--- config.mk ---
export PLATFORM = ihp-sg13g2
export DESIGN_NAME = lstm_seq_driver
export DESIGN_NICKNAME = d
export VERILOG_FILES = /design/src/rtl/lstm_seq_driver.sv
export SDC_FILE = /design/constraint.sdc
export NUM_CORES = 1
export LEC_CHECK = 0
export BUFFER_PORTS_ARGS = -buffer_cell sg13g2_buf_2
export CORE_ASPECT_RATIO = 2
export CORE_MARGIN = 20
export CORE_UTILIZATION = 30
export DETAILED_ROUTE_END_ITERATION = 10
export PLACE_DENSITY = 0.59
export SYNTH_ARGS = -nofsm -noshare
export SYNTH_HDL_FRONTEND = slang
export SYNTH_SLANG_ARGS = --single-unit
--- constraint.sdc ---
create_clock -name clk -period 1.2 [get_ports clk]
set_clock_uncertainty 0.15 [all_clocks]
set_input_delay 0.24 -clock clk [delete_from_list [all_inputs] [get_ports clk]]
set_output_delay 0.24 -clock clk [all_outputs]
set_load 0.01 [all_outputs]
--- src/rtl/lstm_seq_driver.sv ---
// Sequencer around an LSTM cell: latches X, holds the recurrent c/h state and streams out h.
// Optional LSTM_STATE_INIT_EN adds init_c/init_h ports used on x_first instead of zero.
module lstm_seq_driver #(
  parameter int unsigned DATA_WIDTH   = 16,
  parameter int unsigned FRACT_WIDTH  = 8,
  parameter int unsigned CELL_LATENCY = 1,
  parameter int unsigned CNT_WIDTH    = 16
) (
  input  logic                  clk,
  input  logic                  rst,
  input  logic                  x_valid,
  output logic                  x_ready,
  input  logic [DATA_WIDTH-1:0] x_data,
  input  logic                  x_first,
  input  logic                  x_last,
`ifdef LSTM_STATE_INIT_EN
  input  logic [DATA_WIDTH-1:0] init_c,
  input  logic [DATA_WIDTH-1:0] init_h,
`endif
  output logic [DATA_WIDTH-1:0] cell_x,
  output logic [DATA_WIDTH-1:0] cell_c_in,
  output logic [DATA_WIDTH-1:0] cell_h_in,
  input  logic [DATA_WIDTH-1:0] cell_c_out,
  input  logic [DATA_WIDTH-1:0] cell_h_out,
  output logic                  h_valid,
  input  logic                  h_ready,
  output logic [DATA_WIDTH-1:0] h_data,
  output logic                  h_last,
  output logic [CNT_WIDTH-1:0]  step_cnt,
  output logic                  busy
);

  if (CELL_LATENCY < 1 || CELL_LATENCY > 15 || FRACT_WIDTH > DATA_WIDTH) begin : g_param_err
    $error("lstm_seq_driver: illegal CELL_LATENCY or FRACT_WIDTH");
  end

  localparam logic [3:0] WaitInit = 4'(CELL_LATENCY);

  typedef enum logic [1:0] {StIdle, StCalc, StOut} state_e;

  state_e                state_q, state_d;
  logic [3:0]            wait_q, wait_d;
  logic                  last_q, last_d;
  logic [DATA_WIDTH-1:0] cell_x_q, cell_x_d;
  logic [DATA_WIDTH-1:0] c_q, c_d;
  logic [DATA_WIDTH-1:0] h_q, h_d;
  logic [DATA_WIDTH-1:0] h_data_q, h_data_d;
  logic                  h_valid_q, h_valid_d;
  logic                  h_last_q, h_last_d;
  logic [CNT_WIDTH-1:0]  step_q, step_d;
  logic [DATA_WIDTH-1:0] seed_c, seed_h;

`ifdef LSTM_STATE_INIT_EN
  assign seed_c = init_c;
  assign seed_h = init_h;
`else
  assign seed_c = '0;
  assign seed_h = '0;
`endif

  always_comb begin
    state_d   = state_q;
    wait_d    = wait_q;
    last_d    = last_q;
    cell_x_d  = cell_x_q;
    c_d       = c_q;
    h_d       = h_q;
    h_data_d  = h_data_q;
    h_valid_d = h_valid_q;
    h_last_d  = h_last_q;
    step_d    = step_q;
    unique case (state_q)
      StIdle: begin
        if (x_valid) begin
          cell_x_d = x_data;
          last_d   = x_last;
          if (x_first) begin
            c_d    = seed_c;
            h_d    = seed_h;
            step_d = '0;
          end
          wait_d  = WaitInit;
          state_d = StCalc;
        end
      end
      StCalc: begin
        wait_d = wait_q - 4'd1;
        // Cell outputs are valid on the edge where the countdown expires.
        if (wait_q == 4'd1) begin
          c_d       = cell_c_out;
          h_d       = cell_h_out;
          h_data_d  = cell_h_out;
          h_last_d  = last_q;
          h_valid_d = 1'b1;
          step_d    = (step_q == '1) ? step_q : step_q + 1'b1;
          state_d   = StOut;
        end
      end
      StOut: begin
        if (h_ready) begin
          h_valid_d = 1'b0;
          state_d   = StIdle;
        end
      end
      default: state_d = StIdle;
    endcase
  end

  always_ff @(posedge clk or negedge rst) begin
    if (!rst) begin
      state_q   <= StIdle;
      wait_q    <= '0;
      last_q    <= 1'b0;
      cell_x_q  <= '0;
      c_q       <= '0;
      h_q       <= '0;
      h_data_q  <= '0;
      h_valid_q <= 1'b0;
      h_last_q  <= 1'b0;
      step_q    <= '0;
    end else begin
      state_q   <= state_d;
      wait_q    <= wait_d;
      last_q    <= last_d;
      cell_x_q  <= cell_x_d;
      c_q       <= c_d;
      h_q       <= h_d;
      h_data_q  <= h_data_d;
      h_valid_q <= h_valid_d;
      h_last_q  <= h_last_d;
      step_q    <= step_d;
    end
  end

  assign x_ready   = (state_q == StIdle);
  assign busy      = (state_q != StIdle);
  assign cell_x    = cell_x_q;
  assign cell_c_in = c_q;
  assign cell_h_in = h_q;
  assign h_valid   = h_valid_q;
  assign h_data    = h_data_q;
  assign h_last    = h_last_q;
  assign step_cnt  = step_q;

endmodule

## Yosys cells after proc, flatten, opt, wreduce, memory -nomap -nowiden

Cells that the tools add are included.

| word-level totals | value |
|---|---|
| register bits after elaboration | 89 |
| input port bits | 54 |
| output and inout bits | 84 |

| operators by class | value |
|---|---|
| add/sub/neg operators | 2 |
| equality and inequality tests | 9 |
| multiplexer cells | 18 |
| reductions and logical operators | 11 |

Operators by type and width:

| cell | count |
|---|---|
| 16-bit two-way mux | 6 |
| 16-bit one-hot mux with 2 select lines | 3 |
| 16-bit by 1-bit adder with 16-bit output, second input constant | 1 |
| 16-bit == test, second input constant | 1 |
| 2-bit inequality test, second input constant | 4 |
| 4-bit one-hot mux with 2 select lines | 1 |
| 2-bit two-way mux | 3 |
| 2-bit one-hot mux with 3 select lines | 1 |
| 2-bit AND reduction | 3 |
| 3-bit AND reduction | 2 |
| 2-bit nonzero test | 3 |
| 5-bit AND reduction | 1 |
| 4-bit by 1-bit == test with 1-bit output, second input constant | 1 |
| 4-bit two-way mux | 1 |
| 4-bit AND reduction | 1 |
| 4-bit by 1-bit subtractor with 4-bit output, second input constant | 1 |
| 2-bit by 1-bit == test with 1-bit output, second input constant | 1 |
| 2-bit == test, second input constant | 1 |
| 2-bit zero test | 1 |
| 1-bit two-way mux | 2 |
| 2-bit by 1-bit inequality test with 1-bit output, second input constant | 1 |
| 1-bit one-hot mux with 2 select lines | 1 |

## Depth between registers and ports, before layout

Gate-level depths: netlist (run 1).

| depth | value |
|---|---|
| word-level depth | 4 |
| mapped depth | 9 |
| depth with buffers taken out | 5 |

## Worst setup path before layout (run 1)

No wires, ideal clock.

| path | value |
|---|---|
| path type | register to register |
| from | register step_q[0] (netlist: step_cnt[0]) |
| to | register step_q[14] (netlist: step_cnt[14]) |
| library setup time | 0.120 ns |
| arrival time | 1.038 ns |
| required time | 0.930 ns |
| path slack | -0.107 ns |
| cell stages (with the launch flop) | 8 |
| path through | dfrbpq_1 and3_1 buf_2 and3_1 buf_2 nand4_1 or3_1 nand3_1 |

| between the ends | value |
|---|---|
| word-level cells in the longest chain between the ends | 4 |

RTL lines:

| item | line | RTL |
|---|---|---|
| start: declaration | 50 | `logic [CNT_WIDTH-1:0] step_q, step_d;` |
| start signal: assignment | 131 | `step_q <= step_d;` |
| 16-bit by 1-bit adder with 16-bit output | 95 | `step_d = (step_q == '1) ? step_q : step_q + 1'b1;` |
| 16-bit two-way mux | 95 |  |
| 16-bit two-way mux | 89 | `if (wait_q == 4'd1) begin` |
| 16-bit one-hot mux with 2 select lines | 72 | `unique case (state_q)` |

Parallel ways exist; a longest one is shown, timed or not. The select of a mux whose other input is x is not followed.
A chain may end at the register's enable or synchronous reset.

## Final worst setup path (run 1)

| path | value |
|---|---|
| from | register state_q[1] |
| to | register step_q[8] (netlist: step_cnt[8]) |

| between the ends | value |
|---|---|
| word-level cells in the longest chain between the ends | 3 |

RTL lines:

| item | line | RTL |
|---|---|---|
| start: declaration | 41 | `state_e state_q, state_d;` |
| start signal: assignment | 111 | `state_q <= StIdle;` |
| start signal: assignment | 122 | `state_q <= state_d;` |
| 2-bit by 1-bit == test with 1-bit output or 2-bit zero test (tied branches) | 72 |  |
| 2-bit inequality test (no source line), or another cell as far along | n/a |  |
| 5-bit AND reduction (no source line) | n/a |  |

Parallel ways exist; a longest one is shown, timed or not.

==> results.json, run 1 <==
{
  "ys_seq_elements": 89,
  "cp_cell_sequence": "nand2b_1, or4_1, buf_2, buf_8, nor3_2, a21oi_2, a21oi_2",
  "gp_congestion": 0.5391,
  "relSlewSlack_pct": 90.18,
  "crit_required_ps": 1220,
  "hold_viol": 0,
  "io_buffers": 137,
  "ys_seq_area_share_pct": 64.30,
  "synth_fp_nets": 377,
  "die_area_mm2": 0.03697,
  "fin_setup_tns_ps": -2385,
  "rsz0062_at_grt": "true",
  "ys_warn_count": 1,
  "finish.net_count": 668,
  "cp_common_cell": "a21oi_2",
  "stdcell_count": 627,
  "max_freq_mhz": 776.1,
  "hold_class": "input pin to async pin",
  "syn-cell-area_mm2": 0.006782,
  "io_pins": 138,
  "slew_viol_final": 0,
  "max-cap-violations": 0,
  "grt_pass1_vias": 3545,
  "p_leak_uw": 0.7951,
  "well_tap_count": 0,
  "synth.avg_cell_area_um2": 21.00,
  "grt_max_degree": 17,
  "violations": "fanout limit, setup timing",
  "netlist-cell-type-count": 24,
  "crit_slowest_cell": "or4_1",
  "cp.arrival_ps": 1310,
  "dp_cells": 534,
  "netlist.area_leader.share_pct": 64.30,
  "fin_area_mm2": 0.01093,
  "antenna_found_initial": 0,
  "drtIter0Drc": 199,
  "viasPerCell": 5.510,
  "place_ws_ps": -99.47,
  "area_delta_synth_final_pct": 61.13,
  "htree_levels": 4,
  "initial_core_util_pct": 30.75,
  "ys_top_cells_by_count": "89 x dfrbpq_1, 46 x inv_1, 38 x a22oi_1",
  "rows": 55,
  "power.density_mw_per_mm2": 1247,
  "finalHoldWorstSlack_ps": 52.50,
  "fanout_violations": 1,
  "antenna_cells": 0,
  "finalCritPeriodShare_pct": 107.4,
  "core-area_mm2": 0.02205,
  "synth_area_leaders": "dfrbpq_1 64%, mux2_1 9.6%, a22oi_1 6.1%, inv_1 3.7%, a21oi_1 2.5%",
  "setup_viol": 62,
  "cts_buffers": 17,
  "dieHeight_um": 252.6,
  "grt_pass1_wl_mm": 26.58,
  "drc": 0,
  "startpoint_type": "flop",
  "cts.sinks": 89,
  "path_clk_slew_ps": 30,
  "peakVddDrop_mv": 16.35,
  "clock-root-buffer": "buf_8",
  "num_vias": 3455,
  "cp_max_fo": 6,
  "drive_gt1_share_pct": 37.80,
  "worstMarginPinSlew_ps": 246.1,
  "ant_nets": 0,
  "cts_buffer_depth": 2,
  "die_w_um": 146.3,
  "status": "finished with violations",
  "synth_ff_type": "dfrbpq_1",
  "r2r_slack_ps": -90,
  "crit_type": "flop to flop",
  "slowest_delay_ps": 240,
  "grt_overflow_total": 0,
  "layout_setup_ws_ps": -88.42,
  "yosysTopAreaCell": "dfrbpq_1",
  "place_hpwl_mm": 13.39,
  "crit_path_end_kind": "flop",
  "period_minus_slack_ps": 1288,
  "post_drt_wl_per_cell_um": 28.37,
  "cts_tree": "done",
  "synth.most_common_cell": "dfrbpq_1",
  "insertion_delay_ps": 300,
  "dr.pass1.iters": 4,
  "grt.total_usage_pct": 6.574,
  "syn_inst": 323,
  "postRouteWirelength_mm": 17.79,
  "place_area_mm2": 0.008796
}
[report_power, final]
part / total [uW] / switching [uW] / internal (uW)
logic: 4460 / 2000 / 2470
clock network: 3060 / 972 / 2090
registers: 6100 / 381 / 5720
total: 13600 / 3350 / 10300
[registers in the layout, summed over array words and instances, names as in the netlist]
| signal | count |
|---|---|
| cell_c_in | 16 |
| cell_h_in | 16 |
| cell_x | 16 |
| h_data | 16 |
| h_last | 1 |
| h_valid | 1 |
| last_q | 1 |
| state_q | 2 |
| step_cnt | 16 |
| wait_q | 4 |
[through the flow]
stage | total power, uW | util [%]
4_1_cts | 13560 | 48.93
5_1_grt | 14270 | 49.55
6_report | 13630 | 49.55
3_3_place_gp | 9793 | 39.88
3_5_place_dp | 9901 | 39.88
2_1_floorplan | 7885 | -
[timing repair]
item / in CTS / in global routing
hold buffers: 50 / 0
pin swaps: 34 / 14
hold endpoints to repair: 65 / 0
setup buffers: 8 / 5
setup endpoints to repair: 62 / 69
resized for setup: 41 / 19
[critical path, delay by kind of cell (launching register included)]
| kind | cells | cell delay (ps) |
|---|---|---|
| AOI/OAI and AO/OA | 2 | 150 |
| buffers and inverters | 2 | 190 |
| DFF | 1 | 190 |
| and+or+nand+nor | 3 | 480 |
[metal layers]
| layer | routed length, um | vias up | GRT usage (%) |
|---|---|---|---|
| Metal1 | - | 1798 | - |
| Metal2 | 10520 | 1563 | 18.68 |
| Metal3 | 6763 | 94 | 8.675 |
| Metal4 | 507 | 0 | 0.1473 |
| Metal5 | 0 | - | 0 |
[layout make-up]
| class | instances | area, um2 |
|---|---|---|
| inverters | 46 | 254.0 |
| clock inverters | 7 | 38.10 |
| flip-flops and latches | 89 | 4376 |
| fillers | 1235 | 11130 |
| repair buffers | 289 | 3368 |
| multi-input cells | 171 | 2085 |
| clock buffers | 25 | 807.4 |
[path summary, 6_finish.rpt]
check | from | endpoint | cells past startpoint
worst max-delay path | state_q[1]$_DFFE_PN0P_ | step_cnt[8]$_DFFE_PN0P_ | 7
worst min-delay path | rst | cell_h_in[0]$_DFFE_PN0P_ | 1
worst max register to register | state_q[1]$_DFFE_PN0P_ | step_cnt[8]$_DFFE_PN0P_ | 7
worst min register to register | cell_c_in[0]$_DFFE_PN0P_ | cell_c_in[0]$_DFFE_PN0P_ | 2
max in group asynchronous | rst | cell_h_in[15]$_DFFE_PN0P_ | 2
min in group clk | x_first | step_cnt[15]$_DFFE_PN0P_ | 5
[cell families after synthesis]
group                  after synthesis  synth area share [%]
AOI/OAI and AO/OA                   74                 11.06
buffers and inverters               63                 6.422
DFF                                 89                 64.30
muxes                               36                 9.633
and+or+nand+nor                     61                 8.589
[layout by cell type (no fill, tap or decap), types with 3 or more instances in the layout]
cell           count
nand4_1            5
mux2_1            36
inv_1             51
buf_4              5
nor3_1             3
o21ai_1           14
a21oi_1           11
buf_16            20
and2_1             3
buf_1             60
nor3_2             5
nand2_1           13
buf_2            157
a21o_1             3
a21oi_2            8
nand2b_1           7
dlygate4sd3_1     50
dfrbpq_2           9
nand3_1            5
a22oi_1           38
buf_8             22
dfrbpq_1          80
Note: power is estimated with default switching activity, not from simulation.
==> inputs of run 2 (changes only) <==
--- a/config.mk
+++ b/config.mk
@@ -8,9 +8,9 @@
 export BUFFER_PORTS_ARGS = -buffer_cell sg13g2_buf_2
 export CORE_ASPECT_RATIO = 2
 export CORE_MARGIN = 20
-export CORE_UTILIZATION = 30
+export CORE_UTILIZATION = 46
 export DETAILED_ROUTE_END_ITERATION = 10
-export PLACE_DENSITY = 0.59
+export PLACE_DENSITY = 0.83
 export SYNTH_ARGS = -nofsm -noshare
 export SYNTH_HDL_FRONTEND = slang
 export SYNTH_SLANG_ARGS = --single-unit
==> results.json, run 2 (synthesis gave the netlist of run 1 again) <==
{
  "status": "finished with violations",
  "violations": "fanout limit, setup timing",
  "place_hpwl_mm": 12.94,
  "cp_max_fo": 3,
  "gp_congestion": 0.5654,
  "grt_max_degree": 17,
  "drive_gt1_share_pct": 38.79,
  "area_delta_synth_final_pct": 64.90,
  "grt_pass1_vias": 3622,
  "crit_required_ps": 1220,
  "dr.pass1.iters": 4,
  "grt_overflow_total": 0,
  "startpoint_type": "flop",
  "io_buffers": 137,
  "slew_viol_final": 0,
  "period_minus_slack_ps": 1400,
  "max-cap-violations": 0,
  "layout_setup_ws_ps": -199.9,
  "grt_pass1_wl_mm": 27.67,
  "dieHeight_um": 211.7,
  "setup_viol": 66,
  "viasPerCell": 6.141,
  "die_area_mm2": 0.02665,
  "initial_core_util_pct": 47.73,
  "cts_tree": "done",
  "rsz0062_at_grt": "true",
  "relSlewSlack_pct": 90.50,
  "ant_nets": 0,
  "finalHoldWorstSlack_ps": 45.54,
  "place_area_mm2": 0.008675,
  "final_cell_mix": "153 x buf_2, 79 x dfrbpq_1, 62 x buf_1",
  "fanout_violations": 1,
  "finalCritPeriodShare_pct": 116.7,
  "drtIter0Drc": 328,
  "cts_buffer_depth": 2,
  "crit_path_end_kind": "flop",
  "core-area_mm2": 0.01421,
  "power.density_mw_per_mm2": 1272,
  "num_vias": 3863,
  "crit_type": "flop to flop",
  "r2r-end": "step_cnt[7]$_DFFE_PN0P_",
  "well_tap_count": 0,
  "rr_startpoint": "state_q[1]$_DFFE_PN0P_",
  "drc": 0,
  "layout_commonest_cell": "buf_2",
  "postRouteWirelength_mm": 20.43,
  "hold_viol": 0,
  "antenna_cells": 0,
  "fin_area_mm2": 0.01118,
  "fin_setup_tns_ps": -6882,
  "peakVddDrop_mv": 13.64,
  "htree_levels": 4,
  "io_pins": 138,
  "die_w_um": 125.9,
  "max_freq_mhz": 714.4,
  "stdcell_count": 629,
  "rows": 44,
  "grt.total_usage_pct": 9.695,
  "post_drt_wl_per_cell_um": 32.48,
  "r2r_slack_ps": -200,
  "finish.net_count": 670,
  "antenna_found_initial": 0,
  "hold_class": "input pin to async pin",
  "clock-root-buffer": "buf_8",
  "worstMarginPinSlew_ps": 238.2,
  "insertion_delay_ps": 300,
  "reg2reg_depth": 7,
  "cp.arrival_ps": 1420,
  "path_clk_slew_ps": 30,
  "dp_cells": 526,
  "cts.sinks": 89,
  "cts_buffers": 17,
  "p_leak_uw": 0.3189
}
## run 2: power by group
group	internal [uW]	switching, uW
combinational	2770	2260
clock	2090	950
sequential	5720	437
total	10600	3640
## run 2: critical path: stages (launching register included)
cell and delay [ps]:
dfrbpq_2 190, nand2b_2 140, or4_1 250, buf_8 110
a22oi_1 120, buf_2 130, o21ai_1 50, mux2_1 120
## run 2: worst max path at each step
| stage | from | to | slack, ps | cells after the start |
|---|---|---|---|---|
| 6_report | state_q[1]$_DFFE_PN0P_ | step_cnt[7]$_DFFE_PN0P_ | -200 | 7 |
| 5_1_grt | state_q[1]$_DFFE_PN0P_ | step_cnt[7]$_DFFE_PN0P_ | -240 | 7 |
| 2_1_floorplan | step_cnt[3]$_DFFE_PN0P_ | step_cnt[14]$_DFFE_PN0P_ | -50 | 6 |
| 4_1_cts | state_q[1]$_DFFE_PN0P_ | step_cnt[7]$_DFFE_PN0P_ | -130 | 7 |
| 3_5_place_dp | state_q[1]$_DFFE_PN0P_ | cell_c_in[8]$_DFFE_PN0P_ | -90 | 7 |
| 3_3_place_gp | step_cnt[2]$_DFFE_PN0P_ | step_cnt[9]$_DFFE_PN0P_ | -60 | 6 |
## run 2: timing repair
action | CTS | global route
pin swaps | 37 | 13
setup endpoints to repair | 64 | 71
hold buffers | 48 | 1
endpoints found under the hold margin | 58 | 2
setup buffers | 14 | 8
gates resized for setup | 35 | 55
## run 2: stage by stage
stage                     utilization [%]  setup slack, ps  power (uW)
after floorplan                         -           -51.57        7885
after global placement              61.04           -58.28        9630
after detailed placement            61.04           -94.82        9799
after CTS                           75.10           -126.0       13430
after global routing                78.70           -237.3       14750
final                               78.70           -199.9       14230
## run 2: layout make-up
class                      instances  area, um2
clock buffer                      25      807.4
clock inverter                     7      38.10
fill                             495       3026
inverter                          46      270.3
multi-input combinational        171       2103
sequential                        89       4378
timing repair buffer             291       3587
## run 2: routing by layer
metal | part of all wire, % | routed length (um) | track usage, % | vias to the layer above
Metal1 | - | - | - | 1804
Metal2 | 60 | 12270 | 29.73 | 1848
Metal3 | 33 | 6765 | 11.10 | 209
Metal4 | 6.7 | 1366 | 0.2618 | 2
Metal5 | 0.11 | 23 | 0 | -
